## config.mk

```make
export PLATFORM = asap7
export DESIGN_NAME = uart_rx_monitor
export DESIGN_NICKNAME = d
export VERILOG_FILES = /design/src/rtl/uart_rx_monitor.sv
export SDC_FILE = /design/constraint.sdc
export NUM_CORES = 1
export LEC_CHECK = 0
export ABC_CLOCK_PERIOD_IN_PS = 387
export CELL_PAD_IN_SITES_DETAIL_PLACEMENT = 1
export CELL_PAD_IN_SITES_GLOBAL_PLACEMENT = 2
export CORE_UTILIZATION = 43
export CORNER = TC
export DETAILED_ROUTE_END_ITERATION = 16
export DONT_BUFFER_PORTS = 1
export PLACE_DENSITY_LB_ADDON = 0.1
export SYNTH_ARGS = -nofsm -noshare
export SYNTH_HDL_FRONTEND = slang
export SYNTH_SLANG_ARGS = --single-unit
```

## constraint.sdc

```tcl
# times in ps, capacitances in fF
create_clock -name clk -period 387 [get_ports clk]
set_clock_uncertainty 5 [all_clocks]
set_input_delay 0 -clock clk [delete_from_list [all_inputs] [get_ports clk]]
set_output_delay 0 -clock clk [all_outputs]
set_load 1 [all_outputs]
```

## src/rtl/uart_rx_monitor.sv

```systemverilog
// 8N1 UART receiver: 2-FF synchronized input, mid-bit sampling, LSB first.
// Received bytes are held on rx_data/rx_valid until acknowledged with rd.
module uart_rx_monitor #(
    parameter int CLKS_PER_BIT = 868
) (
    input  logic       clk,
    input  logic       rst,
    input  logic       rx,
    input  logic       rd,
    output logic [7:0] rx_data,
    output logic       rx_valid,
    output logic       frame_err,
    output logic       overrun,
    output logic       busy
);

    localparam int CW = $clog2(CLKS_PER_BIT);
    localparam logic [CW-1:0] HALF_TC = CW'(CLKS_PER_BIT / 2 - 1);
    localparam logic [CW-1:0] FULL_TC = CW'(CLKS_PER_BIT - 1);

    typedef enum logic [1:0] {IDLE, START, DATA, STOP} state_t;

    state_t          state;
    state_t          state_next;
    logic            rx_meta;
    logic            rx_s;
    logic            rx_p;
    logic [CW-1:0]   cnt;
    logic [2:0]      bit_idx;
    logic [7:0]      shift;
    logic            load_pending;
    logic            half_hit;
    logic            full_hit;
    logic            sample_data;
    logic            sample_stop;

    assign half_hit = (cnt == HALF_TC);
    assign full_hit = (cnt == FULL_TC);

    // Sync chain resets to the idle (high) line level so no false start edge appears
    always_ff @(posedge clk or posedge rst) begin
        if (rst) begin
            rx_meta <= 1'b1;
            rx_s    <= 1'b1;
            rx_p    <= 1'b1;
        end else begin
            rx_meta <= rx;
            rx_s    <= rx_meta;
            rx_p    <= rx_s;
        end
    end

    always_ff @(posedge clk or posedge rst) begin
        if (rst) state <= IDLE;
        else     state <= state_next;
    end

    always_comb begin
        state_next = state;
        case (state)
            IDLE:  if (rx_p && !rx_s) state_next = START;
            START: if (half_hit) state_next = rx_s ? IDLE : DATA;
            DATA:  if (full_hit && (bit_idx == 3'd7)) state_next = STOP;
            STOP:  if (full_hit) state_next = IDLE;
            default: state_next = IDLE;
        endcase
    end

    always_comb begin
        busy        = (state != IDLE);
        sample_data = (state == DATA) && full_hit;
        sample_stop = (state == STOP) && full_hit;
    end

    // Counter restarts on every state change and after each data sample
    always_ff @(posedge clk or posedge rst) begin
        if (rst) begin
            cnt     <= '0;
            bit_idx <= 3'd0;
            shift   <= 8'h00;
        end else begin
            if ((state_next != state) || sample_data) cnt <= '0;
            else if (state != IDLE)                   cnt <= cnt + CW'(1);

            if (state != DATA)    bit_idx <= 3'd0;
            else if (sample_data) bit_idx <= bit_idx + 3'd1;

            if (sample_data) shift[bit_idx] <= rx_s;
        end
    end

    // A byte load takes priority over rd; rd in the load cycle only clears the old overrun
    always_ff @(posedge clk or posedge rst) begin
        if (rst) begin
            load_pending <= 1'b0;
            frame_err    <= 1'b0;
            rx_data      <= 8'h00;
            rx_valid     <= 1'b0;
            overrun      <= 1'b0;
        end else begin
            load_pending <= sample_stop && rx_s;
            frame_err    <= sample_stop && !rx_s;
            if (load_pending) begin
                rx_data  <= shift;
                rx_valid <= 1'b1;
                overrun  <= (rx_valid && !rd) || (overrun && !rd);
            end else if (rd) begin
                rx_valid <= 1'b0;
                overrun  <= 1'b0;
            end
        end
    end

endmodule

```

# --- Yosys cells after proc, flatten, opt, wreduce, memory -nomap -nowiden ---
# Index checks and enable logic that the tools add are counted.
totals:
  register_bits: 38
  output_inout_bits: 12
  wordCells: 58
op_classes:
  n_addsub: 2
  magnitude_cmp: 2
  n_eq_ne: 8
  n_mux: 16
  reduce_logical: 18
op_table:
  columns: ["operator", "count"]
  rows:
  - ["$mux W10", 2]
  - ["$add A10 B1 Y10 const B", 1]
  - ["$eq A10 B10 Y1 const B", 1]
  - ["$eq A10 B9 Y1 const B", 1]
  - ["$mux W2", 5]
  - ["$logic_and A1 B1 Y1", 9]
  - ["$bwmux W8", 1]
  - ["$pmux W2 S4", 1]
  - ["$reduce_bool A2 Y1", 4]
  - ["$mux W3", 2]
  - ["$eq A2 B2 Y1 const B", 2]
  - ["$lt A3 B4 Y1 const B", 1]
  - ["$mux W1", 4]
  - ["$add A3 B1 Y3 const B", 1]
  - ["$demux W1 S3", 1]
  - ["$eq A3 B3 Y1 const B", 1]
  - ["$ge A3 B1 Y1 const B", 1]
  - ["$eq A2 B1 Y1 const B", 1]
  - ["$logic_not A1 Y1", 2]
  - ["$logic_not A2 Y1", 1]
  - ["$logic_or A1 B1 Y1", 2]
  - ["$ne A2 B2 Y1", 1]
  - ["$ne A2 B2 Y1 const B", 1]

# --- Longest topological paths before layout ---
# Gate-level depths: netlist (run 1).
logic_depth:
  word_depth: 7
  mapped_depth: 6
  depth_no_buf: 5

# --- Worst setup path after synthesis (run 1) ---
# OpenSTA, ideal clock, no wires.
synth_timing:
  path_type: "register -> register"
  start: "register cnt[0]"
  end: "register bit_idx[2]"
  setup_time_ps: 20.5
  arrival_time_ps: 266.0
  required_ps: 361.5
  path_slack_ps: 95.4
  stages_incl_launch_ff: 7
  n_path_buf: 1
  synth_period_minus_slack_ps: 291.6
  path_cell_list: "DFFASRHQNx1 > OR2x2 > OR5x1 > OR3x1 > BUFx2 > OAI21x1 > AND3x1"
synth_between:
  elab_chain_cells: 3
synth_lines:
  columns: ["element", "line_no", "text"]
  rows:
  - ["start, declared", "28", "logic [CW-1:0] cnt;"]
  - ["start signal, assigned", "83", "else if (state != IDLE) cnt <= cnt + CW'(1);"]
  - ["$eq A10 B10 Y1", "38", "assign full_hit = (cnt == FULL_TC);"]
  - ["$logic_and A1 B1 Y1", "71", "sample_data = (state == DATA) && full_hit;"]
  - ["$reduce_bool A2 Y1 (no source line)", null, null]
  - ["end signal, assigned", "86", "else if (sample_data) bit_idx <= bit_idx + 3'd1;"]
  - ["end, declared", "29", "logic [2:0] bit_idx;"]
# Every way passes these cells.
# A chain may end at the register's enable or synchronous reset.

# --- Worst setup path after layout (run 1) ---
layout_timing:
  start: "register cnt[0]"
  end: "register bit_idx[1]"
# Same word-level chain as after synthesis.

==> results of run 1 <==
[metal layers]
layer / global-route usage / vias to the layer above / wire, microns
M3: 0.139 / 57 / 256
M4: 0.0160 / 9 / 21
M5: 0.0154 / 0 / 7
M6: 0 / 0 / 0
M2: 0.121 / 1001 / 177
M7: 0 / - / 0
M1: - / 676 / -
[flip-flops by register name, summed over array words and instances (netlist names)]
register,flops
load_pending,1
rx_data,8
state,2
overrun,1
rx_valid,1
frame_err,1
bit_idx,3
cnt,10
rx_meta,1
shift,8
rx_s,1
rx_p,1
[worst register-to-register path, stage delays in order, from the launching register on]
cell         delay [ps]
DFFASRHQNx1          83
OR2x2                37
OR5x1                52
OR3x1                66
XNOR2x2              44
AND2x2               20
[cells in the mapped netlist]
| library cell | instances |
|---|---|
| AND3x1 | 8 |
| INVx1 | 33 |
| OR2x2 | 5 |
| OA211x2 | 3 |
| NAND2x1 | 12 |
| AOI21x1 | 1 |
| AO22x1 | 1 |
| TIEHIx1 | 1 |
| AND2x2 | 7 |
| OR4x2 | 1 |
| NOR2x1 | 10 |
| DFFASRHQNx1 | 38 |
| BUFx2 | 8 |
| XOR2x2 | 2 |
| OR4x1 | 5 |
| BUFx6f | 1 |
| OAI21x1 | 7 |
| OA21x2 | 18 |
| OR3x1 | 23 |
| XNOR2x2 | 3 |
| INVx2 | 1 |
| OR5x1 | 2 |
| NOR3x1 | 1 |
[repair_timing]
item | 4_1_cts | 5_1_grt
endpoints found under the hold margin | 19 | 0
hold buffers | 15 | 0
endpoints found under the setup margin | 0 | 0
[where the power goes]
| part | total (uW) | switching [uW] | internal (uW) |
|---|---|---|---|
| Combinational | 60.2 | 27.0 | 33.2 |
| Sequential | 111 | 17.7 | 93.6 |
| Clock | 74.8 | 39.0 | 35.8 |
[layout by cell type (no fill, tap or decap)]
cell	n
AND2x2	7
AND3x1	8
AO22x1	1
AOI21x1	1
BUFx10	2
BUFx2	20
BUFx3	1
DFFASRHQNx1	38
INVx1	33
INVx2	1
INVx3	1
NAND2x1	12
NOR2x1	10
NOR3x1	1
OA211x2	3
OA21x2	18
OAI21x1	7
OR2x2	5
OR3x1	23
OR4x1	5
OR4x2	1
OR5x1	2
TIEHIx1	38
XNOR2x2	3
XOR2x2	2
[path summary, 6_finish.rpt]
| path | start | to | slack (ps) | cells past startpoint |
|---|---|---|---|---|
| worst min register to register | rx_meta | rx_s | 41 | 1 |
| worst max register to register | cnt[0] | bit_idx[1] | 65 | 5 |
| max in group asynchronous | rst | rx_s | 316 | 5 |
| worst max-delay path | cnt[0] | bit_idx[1] | 65 | 5 |
| min in group clk | rx | rx_meta | 8 | 5 |
| worst min-delay path | rst | rx_data[6] | 7 | 5 |
[per-stage QoR]
stage	worst slack, ps	instances	power [uW]	utilization	cell area (sq um)
final	65.1	301	246	0.516	32.0
after global routing	58.8	301	255	0.516	32.0
after CTS	64.7	301	248	0.516	32.0
after detailed placement	72.8	278	172	0.484	30.1
after global placement	79.2	278	170	0.484	30.1
after floorplan	95.4	228	164	-	29.1
[cell type report]
| type | count | area (sq um) | share of cell area |
|---|---|---|---|
| tap | 58 | 1.69 | 0.0528 |
| inverter | 34 | 1.50 | 0.0469 |
| clock inverter | 1 | 0.0729 | 0.00227 |
| tie | 38 | 1.66 | 0.0519 |
| timing repair buffer | 16 | 1.18 | 0.0369 |
| sequential | 38 | 14.4 | 0.449 |
| multi-input combinational | 109 | 10.8 | 0.336 |
| clock buffer | 7 | 0.773 | 0.0241 |
[logic make-up after synthesis]
| group | count (synthesis) | synth area share |
|---|---|---|
| compound gates | 30 | 0.118 |
| xor+xnor | 5 | 0.0292 |
| buf+inv | 43 | 0.0813 |
| flops | 38 | 0.525 |
| other cells | 1 | 0.00159 |
| simple gates | 74 | 0.244 |
==> impl_metrics.ini, run 1 <==
[cells_and_area]
count_of_fill_cells_added_during_filler_insertion = 439
n_antenna_cell = 0
drive_above_1_share = 0.263
final_nets = 246
area_delta_synth_final_pct = 16.8

[clock_network]
cts_max_path_buffers = 2
clock_tree.htree_level_count = 2
tritoncts_clock_tree = done
numCtsBuffers = 5
clk_pin_slew_worst_paths_ps = 37
clock_sinks = 38
clk_root_buffer_cell = BUFx2
cts_resized = 0
post_cts.repair.setup_buffers = 0
clk_latency_ps = 53

[grt]
grt_max_degree = 23
grt_use_total = 0.0606
grt_overflow_total = 0
first_global_vias = 1712
grt_pass1_wl_microns = 770

[flow_run]
maxCapViolations = 0

[timing]
finalSetupViolations = 0
timing_worst_slew_pin_value_ps = 162
hold_viol_final = 0
achievable-frequency_mhz = 3110
post-route-period-util = 0.832
worst_slew_margin_rel = 0.495
worst_hold_slack_ps = 6.62
grt_setup_unrepaired = no
fin_crit_ps = 322
setup_tns_ps = 0
final_max_slew_violation_count = 0

[setup_path]
worstSetupEndpointType = register
crit_chain = OR2x2 > OR5x1 > OR3x1 > XNOR2x2 > AND2x2
critical-path-slowest-cell = DFFASRHQNx1
timing.critical_path.arrival_ps = 355
cpPeakStageDelay_ps = 83
timing.critical_path.buf_inv = 0
worstPathRequired_ps = 420
critical_path_peak_fanout = 12
worstSetupStartpointType = register
crit_type = register to register
critical-path-top-delay-family = simple AND/OR/NAND/NOR gates

[pwr]
power.leakage_uw = 0.0213
power.density_nw_per_um2 = 7690
vdd_ir_drop_max_mv = 2.18

[synth]
synth_top_cell_by_area = DFFASRHQNx1
post_synth_design_cell_area_sq_um = 27.4
synth.avg_cell_area_sq_um = 0.144
post_synth_main_area_contributors = DFFASRHQNx1, OR3x1, OA21x2
post_synth_inst_count = 191
synth-seq-cells = 38
synth_largest_type_area_fraction = 0.525
ys_seq_area_frac = 0.525
yosysWarnings = 1
yosys.cell_types.count = 23

[floorplanning]
top_level_ports = 16
core_sq_um = 62.2
chipWidth_microns = 9.99
die-area_sq_um = 99.8
rows = 29
die_height_microns = 9.99
floorplan.initialDensity = 0.441

[routing]
route.detailed.wl_per_inst_microns = 1.54
route.final.wire_length_microns = 463
detailedRoute.firstIterationViolations = 39
vias = 1743
vias_per_cell = 5.79
drt_drc_violations_left = 0
firstDrtPassIters = 3
drtAntennaViolNets = 0

[worst_hold_path]
holdCritPathClass = input port to async pin

[place]
post-dp-hpwl_microns = 338
count_of_port_buffers_added_during_placement = 0
gpl.final_weighted_congestion = 0.510

[status]
run_status = finished, final reports clean
Power figures use the tool's default switching activity.
==> run 2: changes to the inputs <==
--- a/config.mk
+++ b/config.mk
@@ -5,10 +5,11 @@
 export SDC_FILE = /design/constraint.sdc
 export NUM_CORES = 1
 export LEC_CHECK = 0
-export ABC_CLOCK_PERIOD_IN_PS = 387
+export ABC_AREA = 1
+export ABC_CLOCK_PERIOD_IN_PS = 270
 export CELL_PAD_IN_SITES_DETAIL_PLACEMENT = 1
 export CELL_PAD_IN_SITES_GLOBAL_PLACEMENT = 2
-export CORE_UTILIZATION = 43
+export CORE_UTILIZATION = 39
 export CORNER = TC
 export DETAILED_ROUTE_END_ITERATION = 16
 export DONT_BUFFER_PORTS = 1
==> constraint.sdc (replaced) <==
# times in ps, capacitances in fF
create_clock -name clk -period 270 [get_ports clk]
set_clock_uncertainty 5 [all_clocks]
set_input_delay 0 -clock clk [delete_from_list [all_inputs] [get_ports clk]]
set_output_delay 0 -clock clk [all_outputs]
set_load 1 [all_outputs]
==> run 2 against run 1 <==
Net effect: the flow now finishes with violations (negative setup slack); highest routed layer unchanged; count of clock-buffer cells in the layout unchanged; setup slack worse by 69 ps; area after synthesis up 12%; critical endpoint is now cnt[9]; total power up 83%; sequential share of layout area down 8.5 points; critical path type unchanged; core utilization up 0.12 points.
==> impl_metrics.ini, run 2 <==
[place]
placedCellCount = 342
post-dp-hpwl_microns = 391
count_of_port_buffers_added_during_placement = 0
gpl.final_weighted_congestion = 0.519

[timing]
finalSetupViolations = 7
postLayoutSetupSlackWorst_ps = -3.77
grt_setup_unrepaired = yes
fin_crit_ps = 274
timing_worst_slew_pin_value_ps = 76.9
post-route-period-util = 1.01
achievable-frequency_mhz = 3650
final_max_slew_violation_count = 0
worst_slew_margin_rel = 0.760
setup_tns_ps = -23.0
hold_viol_final = 0

[floorplanning]
die-area_sq_um = 119
floorplan.initialDensity = 0.403
top_level_ports = 16
core_sq_um = 76.5
die_height_microns = 10.9
rows = 32
chipWidth_microns = 10.9

[cells_and_area]
post_layout_nonfiller_instances = 370
area_used_by_multi_input_combinational_logic_sq_um = 14.3
count_of_fill_cells_added_during_filler_insertion = 544
n_antenna_cell = 0
registers.top_by_ff_count = cnt
area_delta_synth_final_pct = 28.2
drive_above_1_share = 0.363
seq_area_sq_um = 14.4
reg_top3 = cnt x10, rx_data x8, shift x8
layout.cells.most_common_list = DFFASRHQNx1, TIEHIx1, INVx1, BUFx3, NOR2x1
largest_reg_flops = 10
final_nets = 309

[pwr]
power.leakage_uw = 0.0311
power.sequential.fraction = 0.344
netSwitchingFraction = 0.382
internal_power_uw = 278
vdd_ir_drop_max_mv = 2.64
power.density_nw_per_um2 = 11400
pwr-share-clk = 0.239
p_sw_uw = 172
p_comb_frac = 0.417

[setup_path]
rr_worst_depth = 10
reg2reg_from = cnt[4]
critical-path-slowest-cell = DFFASRHQNx1
timing.critical_path.buf_inv = 3
worstSetupStartpointType = register
timing.critical_path.arrival_ps = 311
critical-path-top-delay-family = flip-flops
worstSetupStartpoint = cnt[4]
worst_r2r_endpoint = cnt[9]
ff2ff_setup_slack_ps = -4
critical_path_peak_fanout = 7
worstSetupEndpointType = register
crit_type = register to register
setup.worst_path.end = cnt[9]
cpPeakStageDelay_ps = 82
critical_path_stages = 10
crit_chain = NAND2x2 > NOR2x2 > INVx2 > OAI21x1 > INVx2 > NOR2x1 > AOI21x1 > OAI21x1 > BUFx6f > NOR2x2
worstPathRequired_ps = 307

[synth]
synth_largest_type_area_fraction = 0.467
ys_async_sr_fraction = 1.00
yosys.cell_types.count = 29
synthTopCellsByCount = DFFASRHQNx1, INVx1, NOR2x1
yosysWarnings = 1
post_synth_inst_count = 214
synth-seq-cells = 38
synth.avg_cell_area_sq_um = 0.144
post_synth_design_cell_area_sq_um = 30.8
yosys_most_used_dff = DFFASRHQNx1
synth_top_cell_by_area = DFFASRHQNx1
post_synth_main_area_contributors = DFFASRHQNx1, NOR2x1, NOR2x2
ys_seq_area_frac = 0.467

[routing]
firstDrtPassIters = 3
drtAntennaViolNets = 0
routed-wl-m3_microns = 287
wl_m2_microns = 191
detailedRoute.firstIterationViolations = 26
vias_per_cell = 5.22
vias = 1933
route.final.wire_length_microns = 513
detailroute.wirelength.m4_microns = 19
drt_drc_violations_left = 0
route.detailed.wl_per_inst_microns = 1.39

[clock_network]
clk_pin_slew_worst_paths_ps = 36
clk_root_buffer_cell = BUFx2
clock_sinks = 38
tritoncts_clock_tree = done
clk_latency_ps = 53
clock_tree.htree_level_count = 2
numCtsBuffers = 5
cts_max_path_buffers = 2

[grt]
grt_use_total = 0.0585
first_global_vias = 1983
grt_pass1_wl_microns = 895
grt_overflow_total = 0
grt_max_degree = 26

[flow_run]
maxCapViolations = 0

[status]
run_status = finished, violations left
failing_checks = negative setup slack

[worst_hold_path]
holdCritPathClass = input port to async pin
## run 2: cell count changes in the layout (fill, tap and decap cells not counted), sizes merged, moves of 6 or more
cell   before  now
NOR2       10   43
INV        35   42
OR3        23    1
AO21        0   18
AND3        8    2
OA21       18    7
NAND2      12   20
BUF        23   60
## run 2: worst register-to-register path: stages (launching register included)
cell	delay, ps
DFFASRHQNx1	82
NAND2x2	25
NOR2x2	20
INVx2	14
OAI21x1	15
INVx2	13
NOR2x1	12
AOI21x1	15
OAI21x1	18
BUFx6f	29
NOR2x2	15
## run 2: power by group through the flow
| stage | Combinational [uW] | Sequential [uW] | Clock [uW] |
|---|---|---|---|
| CTS | 186 | 154 | 111 |
| detailed placement | 183 | 158 | 0 |
| floorplan | 141 | 158 | 0 |
| global placement | 181 | 158 | 0 |
| finish | 188 | 155 | 108 |
| global route | 198 | 156 | 115 |
## run 2: kinds of logic (layout without fill, tap and decap cells)
group | count (synthesis) | count (layout) | synth area share
other cells | 1 | 38 | 0.00142
xor+xnor | 7 | 7 | 0.0364
buf+inv | 47 | 102 | 0.0775
compound gates | 38 | 38 | 0.125
flops | 38 | 38 | 0.467
simple gates | 83 | 83 | 0.293
## run 2: final cells by class
cell class | instances | share of cell area
Timing Repair Buffer | 53 | 0.116
Sequential cell | 38 | 0.364
Tap cell | 64 | 0.0472
Inverter | 41 | 0.0476
Tie cell | 38 | 0.0420
Multi-Input combinational cell | 128 | 0.362
Clock buffer | 7 | 0.0195
Clock inverter | 1 | 0.00184
## run 2: what timing repair did
action	CTS	global route
hold endpoints to repair	16	1
endpoints found under the setup margin	16	17
resized for setup	3	4
hold buffers	15	1
pin swaps	6	8
setup buffers	1	3
## run 2: worst min-delay path by stage
stage	startpoint	endpoint	cells after the start
4_1_cts	rx	rx_meta	5
2_1_floorplan	rx	rx_meta	0
3_3_place_gp	rx	rx_meta	0
3_5_place_dp	rx	rx_meta	0
5_1_grt	rst	cnt[0]	5
6_report	rst	cnt[0]	5
## run 2: metrics by stage
stage	setup WS [ps]	total power, uW	util	hold WS (ps)	instance area (sq um)
after floorplan	-6.87	298	-	-15.4	32.5
after global placement	-6.80	338	0.482	-15.3	36.9
after detailed placement	-7.48	341	0.482	-15.3	36.9
after CTS	-7.97	451	0.510	0.661	39.0
after global routing	-16.6	469	0.517	3.22	39.5
final	-3.77	451	0.517	5.06	39.5
## run 2: per-layer routing
metal	global-route usage	part of all wire	up-vias
M7	0	0	-
M6	0	0	0
M5	0.0184	0.031	0
M4	0.0167	0.037	16
M3	0.132	0.56	39
M2	0.115	0.37	1078
M1	-	-	800
